File: src/rtl/serdes_pkg.sv
// Shared types and helpers for the SERDES phase-training controller.
package serdes_pkg;

    typedef enum logic [2:0] {
        ST_IDLE,
        ST_SETTLE,
        ST_DWELL,
        ST_NEXT,
        ST_SELECT,
        ST_LOCKED,
        ST_FAIL
    } trainer_state_e;

    localparam logic [31:0] DEFAULT_TRAIN_WORD = 32'hA5C3_5A3C;

    // Phase index width; never narrower than one bit.
    function automatic int PHASE_W(input int n);
        return (n > 2) ? $clog2(n) : 1;
    endfunction

endpackage

File: src/rtl/serdes_phase_trainer_if.sv
// Control and receive-stream bundle between the phase trainer and its SERDES/host.
interface serdes_phase_trainer_if #(
    parameter int NUM_PHASES = 5
);
    import serdes_pkg::*;

    localparam int PW = PHASE_W(NUM_PHASES);

    logic                  start;
    logic [31:0]           rx_tdata;
    logic                  rx_tvalid;
    logic [PW-1:0]         phase_sel;
    logic                  tx_train_en;
    logic                  busy;
    logic                  link_up;
    logic                  train_fail;
    logic [NUM_PHASES-1:0] pass_map;

    modport master (
        input  start, rx_tdata, rx_tvalid,
        output phase_sel, tx_train_en, busy, link_up, train_fail, pass_map
    );

    modport slave (
        output start, rx_tdata, rx_tvalid,
        input  phase_sel, tx_train_en, busy, link_up, train_fail, pass_map
    );

endinterface

File: src/rtl/serdes_phase_picker.sv
// Sequential scanner over two laps of the pass map; finds the centre of the
// widest circular run of passing phases, first-found run winning ties.
module serdes_phase_picker
    import serdes_pkg::*;
#(
    parameter int NUM_PHASES = 5
) (
    input  logic                              clk,
    input  logic                              rst_n,
    input  logic                              start_scan,
    input  logic [NUM_PHASES-1:0]             pass_map,
    output logic                              done,
    output logic                              any_pass,
    output logic [PHASE_W(NUM_PHASES)-1:0]    best_phase
);

    localparam int PW = PHASE_W(NUM_PHASES);
    localparam int KW = $clog2(2 * NUM_PHASES);
    localparam int LW = $clog2(NUM_PHASES + 1);

    logic                  active_q, active_d;
    logic [NUM_PHASES-1:0] map_q, map_d;
    logic [KW-1:0]         k_q, k_d;
    logic [PW-1:0]         idx_q, idx_d;
    logic [PW-1:0]         run_start_q, run_start_d;
    logic [PW-1:0]         best_start_q, best_start_d;
    logic [LW-1:0]         run_len_q, run_len_d;
    logic [LW-1:0]         best_len_q, best_len_d;
    logic [LW-1:0]         half_len;
    logic [PW:0]           centre;

    always_comb begin
        active_d     = active_q;
        map_d        = map_q;
        k_d          = k_q;
        idx_d        = idx_q;
        run_start_d  = run_start_q;
        best_start_d = best_start_q;
        run_len_d    = run_len_q;
        best_len_d   = best_len_q;
        done         = 1'b0;
        if (start_scan) begin
            active_d     = 1'b1;
            map_d        = pass_map;
            k_d          = '0;
            idx_d        = '0;
            run_start_d  = '0;
            best_start_d = '0;
            run_len_d    = '0;
            best_len_d   = '0;
        end else if (active_q) begin
            if (map_q[idx_q]) begin
                if (run_len_q == '0) run_start_d = idx_q;
                // A full circle of passes must not count itself twice.
                if (run_len_q != LW'(NUM_PHASES)) run_len_d = run_len_q + 1'b1;
                if (run_len_d > best_len_q) begin
                    best_len_d   = run_len_d;
                    best_start_d = run_start_d;
                end
            end else begin
                run_len_d = '0;
            end
            idx_d = (idx_q == PW'(NUM_PHASES - 1)) ? '0 : idx_q + 1'b1;
            k_d   = k_q + 1'b1;
            if (k_q == KW'(2 * NUM_PHASES - 1)) begin
                active_d = 1'b0;
                done     = 1'b1;
            end
        end
    end

    // Centre is taken from the post-update values so the last scan step counts.
    always_comb begin
        half_len = (best_len_d - 1'b1) >> 1;
        centre   = {1'b0, best_start_d} + (PW+1)'(half_len);
        if (centre >= (PW+1)'(NUM_PHASES)) centre = centre - (PW+1)'(NUM_PHASES);
        best_phase = centre[PW-1:0];
        any_pass   = |map_q;
    end

    always_ff @(posedge clk or negedge rst_n) begin
        if (!rst_n) begin
            active_q     <= 1'b0;
            map_q        <= '0;
            k_q          <= '0;
            idx_q        <= '0;
            run_start_q  <= '0;
            best_start_q <= '0;
            run_len_q    <= '0;
            best_len_q   <= '0;
        end else begin
            active_q     <= active_d;
            map_q        <= map_d;
            k_q          <= k_d;
            idx_q        <= idx_d;
            run_start_q  <= run_start_d;
            best_start_q <= best_start_d;
            run_len_q    <= run_len_d;
            best_len_q   <= best_len_d;
        end
    end

endmodule

File: src/rtl/serdes_phase_trainer.sv
// Link-training controller: sweeps every receive phase against the training
// word, then locks onto the centre of the widest passing window.
module serdes_phase_trainer
    import serdes_pkg::*;
#(
    parameter int          NUM_PHASES    = 5,
    parameter logic [31:0] TRAIN_WORD    = DEFAULT_TRAIN_WORD,
    parameter int          SETTLE_CYCLES = 8,
    parameter int          DWELL_WORDS   = 16,
    parameter int          DWELL_TIMEOUT = 256
) (
    input  logic                   s_axis_aclk,
    input  logic                   s_axis_reset_n,
    serdes_phase_trainer_if.master bus
);

    localparam int PW = PHASE_W(NUM_PHASES);
    localparam int SW = $clog2(SETTLE_CYCLES + 1);
    localparam int MW = $clog2(DWELL_WORDS + 1);
    localparam int TW = $clog2(DWELL_TIMEOUT + 1);

    trainer_state_e        state_q, state_d;
    logic [PW-1:0]         phase_sel_q, phase_sel_d;
    logic [NUM_PHASES-1:0] pass_map_q, pass_map_d;
    logic                  tx_train_en_q, tx_train_en_d;
    logic                  busy_q, busy_d;
    logic                  link_up_q, link_up_d;
    logic                  train_fail_q, train_fail_d;
    logic [SW-1:0]         settle_cnt_q, settle_cnt_d;
    logic [MW-1:0]         match_cnt_q, match_cnt_d;
    logic [TW-1:0]         tmo_cnt_q, tmo_cnt_d;

    logic                  scan_start;
    logic                  pick_done;
    logic                  pick_any;
    logic [PW-1:0]         pick_best;
    logic                  word_ok;

    serdes_phase_picker #(.NUM_PHASES(NUM_PHASES)) u_picker (
        .clk        (s_axis_aclk),
        .rst_n      (s_axis_reset_n),
        .start_scan (scan_start),
        .pass_map   (pass_map_q),
        .done       (pick_done),
        .any_pass   (pick_any),
        .best_phase (pick_best)
    );

    assign word_ok = (bus.rx_tdata == TRAIN_WORD);

    always_comb begin
        state_d       = state_q;
        phase_sel_d   = phase_sel_q;
        pass_map_d    = pass_map_q;
        tx_train_en_d = tx_train_en_q;
        busy_d        = busy_q;
        link_up_d     = link_up_q;
        train_fail_d  = train_fail_q;
        settle_cnt_d  = settle_cnt_q;
        match_cnt_d   = match_cnt_q;
        tmo_cnt_d     = tmo_cnt_q;
        scan_start    = 1'b0;
        unique case (state_q)
            ST_IDLE, ST_LOCKED, ST_FAIL: begin
                if (bus.start) begin
                    phase_sel_d   = '0;
                    pass_map_d    = '0;
                    link_up_d     = 1'b0;
                    train_fail_d  = 1'b0;
                    busy_d        = 1'b1;
                    tx_train_en_d = 1'b1;
                    settle_cnt_d  = '0;
                    state_d       = ST_SETTLE;
                end
            end
            ST_SETTLE: begin
                if (settle_cnt_q == SW'(SETTLE_CYCLES - 1)) begin
                    settle_cnt_d = '0;
                    match_cnt_d  = '0;
                    tmo_cnt_d    = '0;
                    state_d      = ST_DWELL;
                end else begin
                    settle_cnt_d = settle_cnt_q + 1'b1;
                end
            end
            ST_DWELL: begin
                tmo_cnt_d = tmo_cnt_q + 1'b1;
                // A pass on the timeout cycle still counts as a pass.
                if (bus.rx_tvalid && word_ok) begin
                    match_cnt_d = match_cnt_q + 1'b1;
                    if (match_cnt_q == MW'(DWELL_WORDS - 1)) begin
                        pass_map_d[phase_sel_q] = 1'b1;
                        state_d = ST_NEXT;
                    end else if (tmo_cnt_q == TW'(DWELL_TIMEOUT - 1)) begin
                        state_d = ST_NEXT;
                    end
                end else if (bus.rx_tvalid || (tmo_cnt_q == TW'(DWELL_TIMEOUT - 1))) begin
                    state_d = ST_NEXT;
                end
            end
            ST_NEXT: begin
                if (phase_sel_q == PW'(NUM_PHASES - 1)) begin
                    scan_start = 1'b1;
                    state_d    = ST_SELECT;
                end else begin
                    phase_sel_d  = phase_sel_q + 1'b1;
                    settle_cnt_d = '0;
                    state_d      = ST_SETTLE;
                end
            end
            ST_SELECT: begin
                if (pick_done) begin
                    tx_train_en_d = 1'b0;
                    busy_d        = 1'b0;
                    if (pick_any) begin
                        phase_sel_d = pick_best;
                        link_up_d   = 1'b1;
                        state_d     = ST_LOCKED;
                    end else begin
                        phase_sel_d  = '0;
                        train_fail_d = 1'b1;
                        state_d      = ST_FAIL;
                    end
                end
            end
            default: state_d = ST_IDLE;
        endcase
    end

    always_ff @(posedge s_axis_aclk or negedge s_axis_reset_n) begin
        if (!s_axis_reset_n) begin
            state_q       <= ST_IDLE;
            phase_sel_q   <= '0;
            pass_map_q    <= '0;
            tx_train_en_q <= 1'b0;
            busy_q        <= 1'b0;
            link_up_q     <= 1'b0;
            train_fail_q  <= 1'b0;
            settle_cnt_q  <= '0;
            match_cnt_q   <= '0;
            tmo_cnt_q     <= '0;
        end else begin
            state_q       <= state_d;
            phase_sel_q   <= phase_sel_d;
            pass_map_q    <= pass_map_d;
            tx_train_en_q <= tx_train_en_d;
            busy_q        <= busy_d;
            link_up_q     <= link_up_d;
            train_fail_q  <= train_fail_d;
            settle_cnt_q  <= settle_cnt_d;
            match_cnt_q   <= match_cnt_d;
            tmo_cnt_q     <= tmo_cnt_d;
        end
    end

    assign bus.phase_sel   = phase_sel_q;
    assign bus.pass_map    = pass_map_q;
    assign bus.tx_train_en = tx_train_en_q;
    assign bus.busy        = busy_q;
    assign bus.link_up     = link_up_q;
    assign bus.train_fail  = train_fail_q;

endmodule

File: src/flat_wrapper.sv
// flat-port wrapper written by rule: the top's interface ports become plain ports
module serdes_phase_trainer_flat import serdes_pkg::*;
#(
    parameter int          NUM_PHASES    = 5,
    parameter logic [31:0] TRAIN_WORD    = DEFAULT_TRAIN_WORD,
    parameter int          SETTLE_CYCLES = 8,
    parameter int          DWELL_WORDS   = 16,
    parameter int          DWELL_TIMEOUT = 256
)
  (s_axis_aclk, s_axis_reset_n, bus_start, bus_rx_tdata, bus_rx_tvalid, bus_phase_sel, bus_tx_train_en, bus_busy, bus_link_up, bus_train_fail, bus_pass_map);
  serdes_phase_trainer_if #(.NUM_PHASES(NUM_PHASES)) bus_i ();
  input  logic s_axis_aclk;
  input  logic s_axis_reset_n;
  input wire logic [$bits(bus_i.start)-1:0] bus_start;
  input wire logic [$bits(bus_i.rx_tdata)-1:0] bus_rx_tdata;
  input wire logic [$bits(bus_i.rx_tvalid)-1:0] bus_rx_tvalid;
  output wire logic [$bits(bus_i.phase_sel)-1:0] bus_phase_sel;
  output wire logic [$bits(bus_i.tx_train_en)-1:0] bus_tx_train_en;
  output wire logic [$bits(bus_i.busy)-1:0] bus_busy;
  output wire logic [$bits(bus_i.link_up)-1:0] bus_link_up;
  output wire logic [$bits(bus_i.train_fail)-1:0] bus_train_fail;
  output wire logic [$bits(bus_i.pass_map)-1:0] bus_pass_map;
  assign bus_i.start = bus_start;
  assign bus_i.rx_tdata = bus_rx_tdata;
  assign bus_i.rx_tvalid = bus_rx_tvalid;
  assign bus_phase_sel = bus_i.phase_sel;
  assign bus_tx_train_en = bus_i.tx_train_en;
  assign bus_busy = bus_i.busy;
  assign bus_link_up = bus_i.link_up;
  assign bus_train_fail = bus_i.train_fail;
  assign bus_pass_map = bus_i.pass_map;
  serdes_phase_trainer #(.NUM_PHASES(NUM_PHASES), .TRAIN_WORD(TRAIN_WORD), .SETTLE_CYCLES(SETTLE_CYCLES), .DWELL_WORDS(DWELL_WORDS), .DWELL_TIMEOUT(DWELL_TIMEOUT)) u_core (.s_axis_aclk(s_axis_aclk), .s_axis_reset_n(s_axis_reset_n), .bus(bus_i));
endmodule
File: config.mk
export PLATFORM = ihp-sg13g2
export DESIGN_NAME = serdes_phase_trainer_flat
export DESIGN_NICKNAME = d
export VERILOG_FILES = /design/src/rtl/serdes_pkg.sv /design/src/rtl/serdes_phase_trainer_if.sv /design/src/rtl/serdes_phase_picker.sv /design/src/rtl/serdes_phase_trainer.sv /design/src/flat_wrapper.sv
export SDC_FILE = /design/constraint.sdc
export NUM_CORES = 1
export LEC_CHECK = 0
export ABC_AREA = 1
export BUFFER_PORTS_ARGS = -buffer_cell sg13g2_buf_2
export CORE_MARGIN = 20
export CORE_UTILIZATION = 45
export CTS_BUF_LIST = sg13g2_buf_8
export DETAILED_ROUTE_END_ITERATION = 6
export PLACE_DENSITY_LB_ADDON = 0.05
export SLEW_MARGIN = 40
export SYNTH_ARGS = -nofsm -noshare
export SYNTH_HDL_FRONTEND = slang
export SYNTH_SLANG_ARGS = --single-unit
File: constraint.sdc
create_clock -name s_axis_aclk -period 1.9 [get_ports s_axis_aclk]
set_input_delay 0.285 -clock s_axis_aclk [delete_from_list [all_inputs] [get_ports s_axis_aclk]]
set_output_delay 0.285 -clock s_axis_aclk [all_outputs]
set_load 0.01 [all_outputs]
* Word-level counts from Yosys, hierarchy flattened
Cells that the tools add are included.
Word-level totals: register bits after elaboration 57, input port bits 36, output and inout port bits 12, logic and storage cells 156
Cells by class: add/sub/neg operators 10, $lt $le $gt $ge 5, eq/ne operators 24, mux-type cells 75, bitwise logic cells 1, reductions and logical operators 24
Operators with widths (number):
- $mux 3 | 35
- $eq 32x32->1 const B | 1
- $mux 5 | 5
- $mux 4 | 5
- $pmux 5 s2 | 2
- $pmux 9 s2 | 1
- $mux 1 | 17
- $reduce_and 4->1 | 4
- $eq 3x3->1 const B | 5
- $pmux 3 s5 | 1
- $pmux 4 s3 | 1
- $ne 2x1->1 const B | 5
- $reduce_bool 2->1 | 5
- $add 3x1->3 const B | 3
- $add 9x1->9 const B | 1
- $eq 9x8->1 const B | 1
- $mux 9 | 1
- $pmux 3 s3 | 1
- $reduce_and 3->1 | 3
- $add 4x1->4 const B | 2
- $lt 3x4->1 const B | 2
- $eq 3x2->1 const B | 2
- $logic_not 3->1 | 2
- $ne 2x2->1 const B | 3
- other kinds (26) | 31

* Longest topological paths before layout
word-level depth 17, gate-level depth with buffers 22

* Modules after synthesis
A second synthesis with hierarchy kept.
Second synthesis, totals: cells, all modules 445, area total of the unflattened synthesis 6045.5 sq um
By module, submodules not included:
- serdes_phase_trainer | times used 1, cells an instance 246, area each 3363.8 sq um
- serdes_phase_picker | times used 1, cells an instance 199, area each 2681.6 sq um

* Worst setup path before layout
Ideal clock, no wire load.
path type register to register, start register u_core.u_picker.idx_q[0], end register u_core.phase_sel_q[0] (netlist: u_core.bus.phase_sel[0]), setup time 123 ps, arrival 1521 ps, data required time 1777 ps, slack 256 ps, cell stages (with the launch flop) 22, clock period less this slack 1644 ps, cells stage by stage dfrbpq_1 -> nand2_2 -> nor2_1 -> nor2_1 -> nand2_1 -> nand2_1 -> a21oi_2 -> nand2_2 -> nand2b_2 -> nand3_1 -> nand2_2 -> nand2_2 -> nand2_2 -> nor2_1 -> a21oi_2 -> inv_1 -> nand2_2 -> nand3_1 -> nand2_1 -> nand2_1 -> nand2_1 -> a21oi_1
Between the ends: word-level cells in the longest chain between the ends 12, elaborated cells on any way between the ends 18
Ends and longest elaborated chain:
- start, declared | line serdes_phase_picker.sv:24 | logic [PW-1:0] idx_q, idx_d;
- start signal, assigned | line serdes_phase_picker.sv:95 | idx_q <= idx_d;
- $bmux 1 s3 | line serdes_phase_picker.sv:52 | if (map_q[idx_q]) begin
- $mux 1 (implied by the code) | line serdes_phase_picker.sv:52
- $mux 3 | line serdes_phase_picker.sv:52
- $mux 3 | line serdes_phase_picker.sv:51 | end else if (active_q) begin
- $mux 3 | line serdes_phase_picker.sv:42 | if (start_scan) begin
- $sub 3x1->3 | line serdes_phase_picker.sv:74 | half_len = (best_len_d - 1'b1) >> 1;
- $add 3x2->4 (*) | line serdes_phase_picker.sv:75 | centre = {1'b0, best_start_d} + (PW+1)'(half_len);
- $ge 4x3->1 / $sub 3x3->3 (equally long branches) | line serdes_phase_picker.sv:76 | if (centre >= (PW+1)'(NUM_PHASES)) centre = centre - (PW+1)'(NUM_PHASES);
- $mux 3 (*) | line serdes_phase_picker.sv:76
- $mux 3 (*) | line serdes_phase_trainer.sv:115 | if (pick_any) begin
- $mux 3 (*) | line serdes_phase_trainer.sv:112 | if (pick_done) begin
- $pmux 3 s3 (*) | line serdes_phase_trainer.sv:63 | unique case (state_q)
- end signal, assigned | line serdes_phase_trainer.sv:144 | phase_sel_q <= phase_sel_d;
- end, declared | line serdes_phase_trainer.sv:23 | logic [PW-1:0] phase_sel_q, phase_sel_d;
Mark *: on every way between the ends. The rest lies on a longest branch, timed or not. The select of a mux whose other input is x is not followed. A chain may end at the register's enable or synchronous reset.

* Worst setup path in the final report
start register u_core.u_picker.run_len_q[1], end register u_core.phase_sel_q[1] (netlist: u_core.bus.phase_sel[1])
Between the ends: word-level cells in the longest chain between the ends 17, elaborated cells on any way between the ends 25
Ends and longest elaborated chain:
- start, declared | line serdes_phase_picker.sv:27 | logic [LW-1:0] run_len_q, run_len_d;
- start signal, assigned | line serdes_phase_picker.sv:98 | run_len_q <= run_len_d;
- $add 3x1->3 / $ne 3x3->1 (equally long branches) | line serdes_phase_picker.sv:55 | if (run_len_q != LW'(NUM_PHASES)) run_len_d = run_len_q + 1'b1;
- $mux 3 | line serdes_phase_picker.sv:55
- $mux 3 | line serdes_phase_picker.sv:52
- $mux 3 | line serdes_phase_picker.sv:51
- $mux 3 | line serdes_phase_picker.sv:42
- $gt 3x3->1 | line serdes_phase_picker.sv:56 | if (run_len_d > best_len_q) begin
- $mux 3 | line serdes_phase_picker.sv:56
- $mux 3 | line serdes_phase_picker.sv:52
- $mux 3 | line serdes_phase_picker.sv:51
- $mux 3 | line serdes_phase_picker.sv:42
- $sub 3x1->3 | line serdes_phase_picker.sv:74
- $add 3x2->4 (*) | line serdes_phase_picker.sv:75
- $ge 4x3->1 / $sub 3x3->3 (equally long branches) | line serdes_phase_picker.sv:76
- $mux 3 (*) | line serdes_phase_picker.sv:76
- $mux 3 (*) | line serdes_phase_trainer.sv:115
- $mux 3 (*) | line serdes_phase_trainer.sv:112
- $pmux 3 s3 (*) | line serdes_phase_trainer.sv:63
Marked as above.

==> summary.txt <==
worst-case hold path end point = u_core.settle_cnt_q[3]$_DFFE_PN0P_
Critical Path Fanout Max = 4
WHS Path Cells = 2
DIE HEIGHT = 153.3 µm
Total Die Area = 23,510 µm²
number of cells produced by synthesis = 422
total clock buffers created by CTS = 17
fraction of synthesized area in multiplexers = 0%
Seq pwr share = 42.5%
DR WL/cell = 20.85 µm
critical setup path kind = register to register
count of clock tree sinks = 57
worst setup skew after layout = 2.092 ps
DIE WIDTH = 153.3 µm
slew margin rel. = 85.70%
initial antenna violation count = 0
post-layout min period = 1865 ps
part of the cycle the worst path needs = 98.17%
number of buffers on the longest clock path = 2
post-synthesis share of cell area spent on and, or, nand and nor gates = 28.85%
startpoint type of the worst setup path = register
fill count = 698
Data arrival, critical path = 1970 ps
Syn. warnings = 1
effective utilization at floorplan = 46.75%
RR Endpoint = u_core.bus.phase_sel[1]$_DFFE_PN0P_
post-CTS clock slew at the launch and capture registers of the worst setup and hold paths = 30 ps
R2R depth = 21
max-cap viol count = 0
Compound-Gate Fraction of Synth Area = 13.49%
Cell Int Power = 3.836 mW
total power density per cell area = 833.2 nW/µm²
Total Nets Final = 556
critical path required time = 2000 ps
Core Footprint = 12,370 µm²
unrepaired setup endpoints after global routing = true
final cell count without fillers = 525
routability congestion estimate = 0.5888
crit end category = register
first-pass GRT wire length = 17,280 µm
count of cell types in the netlist = 29
switching part of the total = 34.10%
Final Util = 56.51%
final number of max-transition violations = 0
hold crit path type = register to register
via count of the first global-routing pass = 2,899
total routing usage reported by global routing = 6.458%
number of max-fanout violations in the final report = 1
via count = 2,937
HPWL Detailed = 8327 µm
synthesized cell area = 5781 µm²
router iterations before antenna repair = 4
XOR/XNOR share of the synthesized area = 1.256%
Fmax = 0.5361 GHz
Fin Hold WS = 268.3 ps
dominant combinational cell family by area after synthesis = simple AND/OR/NAND/NOR gates
total global routing overflow = 0
CTS tree = built
antenna diode count = 0
port buffer count = 47
leakage power summed over all cells = 372.3 nW
failing checks = fanout limit
share of cells above drive strength 1 = 22.86%
detailed-route DRC error count = 0
synthesized area per cell = 13.70 µm²
DRC violation total after the first TritonRoute iteration = 180
tap cell instance count = 0
IR drop worst, VDD = 26.09 mV
number of nets in the synthesized netlist = 458
count of hold-fix buffers inserted at cts = 0
post-synthesis sequential area ratio = 48.31%
number of endpoints failing setup at the final stage = 0
reported net switching power = 1.985 mW
number of instances in the placed design = 485
total detailed-routing wirelength = 10,950 µm
Worst Hold Launch = u_core.settle_cnt_q[3]$_DFFE_PN0P_
final hold violation count = 0
run status = finished with violations
antenna-violating nets left = 0
Comb power frac = 40.1%
vias per std cell = 5.594
root cell of the clock tree = sg13g2_buf_8
pin slew with the least headroom to its limit = 358.6 ps
Critical Path Start = u_core.u_picker.run_len_q[1]$_DFFE_PN0P_
Layout area overhead = 20.87%
pin count of the biggest net entering global routing = 17
register-to-register setup slack = 30 ps
number of H-tree levels = 4
clock network fraction of design power = 17.4%
post-synthesis sequential element count = 57
number of placed I/O pins = 48
later-pin clock latency in the skew report = 220 ps
Reg-to-Reg Start = u_core.u_picker.run_len_q[1]$_DFFE_PN0P_
number of core rows = 29
## cells in the final DEF, fill, tap and decap left out, types with 12 or more instances in the layout
cell | netlist | final
sg13g2_inv_1 | 71 | 72
sg13g2_nand2_1 | 56 | 51
sg13g2_nand2_2 | 14 | 19
sg13g2_buf_2 | 1 | 49
sg13g2_a21oi_1 | 30 | 29
sg13g2_buf_8 | 0 | 19
sg13g2_nor3_1 | 12 | 12
sg13g2_o21ai_1 | 40 | 40
sg13g2_buf_1 | 3 | 30
sg13g2_dfrbpq_1 | 57 | 53
sg13g2_nor2_1 | 55 | 50
sg13g2_nand3_1 | 20 | 20
## worst max-delay path by stage
stage               depth (start not counted)                             endpoint
floorplan                                  21  u_core.bus.phase_sel[0]$_DFFE_PN0P_
global placement                           20  u_core.bus.phase_sel[0]$_DFFE_PN0P_
detailed placement                         20  u_core.bus.phase_sel[0]$_DFFE_PN0P_
CTS                                        20  u_core.bus.phase_sel[0]$_DFFE_PN0P_
global route                               21  u_core.bus.phase_sel[1]$_DFFE_PN0P_
finish                                     21  u_core.bus.phase_sel[1]$_DFFE_PN0P_
## through the flow
| stage | worst slack (ps) | instance area [µm²] | power, mW | TNS [ps] |
|---|---|---|---|---|
| 2_1_floorplan | 256.3 | 5781 | 4.035 | 0 |
| 3_3_place_gp | 70.16 | 6321 | 4.547 | 0 |
| 3_5_place_dp | 54.10 | 6321 | 4.585 | 0 |
| 4_1_cts | 40.80 | 6760 | 5.624 | 0 |
| 5_1_grt | -96.66 | 6987 | 6.210 | -269.9 |
| 6_report | 34.76 | 6987 | 5.821 | 0 |
## layout make-up
class / count / area, µm² / area share, %
Sequential cell: 57 / 2800 / 40.07
Multi-Input combinational cell: 284 / 2562 / 36.67
Timing Repair Buffer: 83 / 738.5 / 10.57
Inverter: 77 / 448.2 / 6.414
Clock buffer: 17 / 401.0 / 5.739
Clock inverter: 7 / 38.10 / 0.5453
## routing by layer
metal   vias to the layer above  routed length (µm)  track usage (%)
Metal2                     1284                5722            15.59
Metal4                        0                 211                0
Metal3                       50                5011            10.79
Metal1                     1603                   -                -
Metal5                        -                   0                0
## power by group through the flow
stage	combinational, mW	sequential [mW]	clock (mW)
3_3_place_gp	2.07	2.48	0
2_1_floorplan	1.59	2.45	0
3_5_place_dp	2.10	2.49	0
5_1_grt	2.62	2.51	1.08
4_1_cts	2.12	2.47	1.04
6_report	2.33	2.47	1.02
## sequential cells by signal (all words and copies together) (netlist names), 3 cells and up
register / cells
u_core.u_picker.run_len_q: 3
u_core.settle_cnt_q: 4
u_core.u_picker.run_start_q: 3
u_core.u_picker.best_len_q: 3
u_core.u_picker.k_q: 4
u_core.u_picker.idx_q: 3
u_core.u_picker.best_start_q: 3
u_core.state_q: 3
u_core.u_picker.map_q: 5
u_core.match_cnt_q: 5
u_core.bus.phase_sel: 3
u_core.tmo_cnt_q: 9
u_core.bus.pass_map: 5
## synthesized netlist by cell type
library cell     instances  area (µm²)
sg13g2_or3_1             1       12.70
sg13g2_nand3_1          20       181.4
sg13g2_nor2_2            2       21.77
sg13g2_dfrbpq_1         57        2792
sg13g2_a21o_1            2       25.40
sg13g2_and2_1            4       36.29
sg13g2_inv_1            71       386.5
sg13g2_nor2_1           55       399.2
sg13g2_nand2_1          56       406.4
sg13g2_nand4_1           9       97.98
sg13g2_inv_4             2       21.77
sg13g2_nor2b_1           8       72.58
sg13g2_inv_2             4       29.03
sg13g2_a22oi_1           3       32.55
sg13g2_nor4_1            3       32.66
sg13g2_buf_2             1       9.072
sg13g2_o21ai_1          40       362.9
sg13g2_nand3b_1          1       12.70
sg13g2_xor2_1            1       14.52
sg13g2_a21oi_2           5       72.58
sg13g2_nand2_2          14       152.4
sg13g2_a221oi_1          1       14.52
sg13g2_xnor2_1           4       58.06
sg13g2_nor3_1           12       108.9
sg13g2_nand2b_2          2       29.03
sg13g2_a21oi_1          30       272.2
sg13g2_and3_1            1       12.70
sg13g2_nand2b_1         10       90.72
sg13g2_buf_1             3       21.77
## critical path: stages (launching register included)
cell and delay [ps]:
sg13g2_dfrbpq_2 200, sg13g2_inv_4 40, sg13g2_nand2_2 30, sg13g2_nand3_1 110, sg13g2_buf_1 100, sg13g2_nand2_1 40
sg13g2_nand2_1 60, sg13g2_a21oi_2 100, sg13g2_nand2_2 110, sg13g2_nand2b_2 40, sg13g2_nand3_1 90, sg13g2_buf_4 110
sg13g2_nand2_2 60, sg13g2_buf_8 80, sg13g2_a21oi_2 80, sg13g2_inv_1 40, sg13g2_nand3_1 110, sg13g2_nand2_2 70
sg13g2_nand2_2 60, sg13g2_nor2_1 60, sg13g2_o21ai_1 80, sg13g2_a21oi_1 70
## logic make-up after synthesis
group / after synthesis
xor gates and xnor gates: 5
DFF: 57
and+or+nand+nor: 198
AOI/OAI and AO/OA: 81
buffers and inverters: 81
## what timing repair did
| item | in CTS | in global routing |
|---|---|---|
| gates resized for setup | 0 | 24 |
| setup buffers | 0 | 16 |
| endpoints found under the setup margin | 0 | 9 |
No activity file was read; power rests on OpenSTA's default activity.
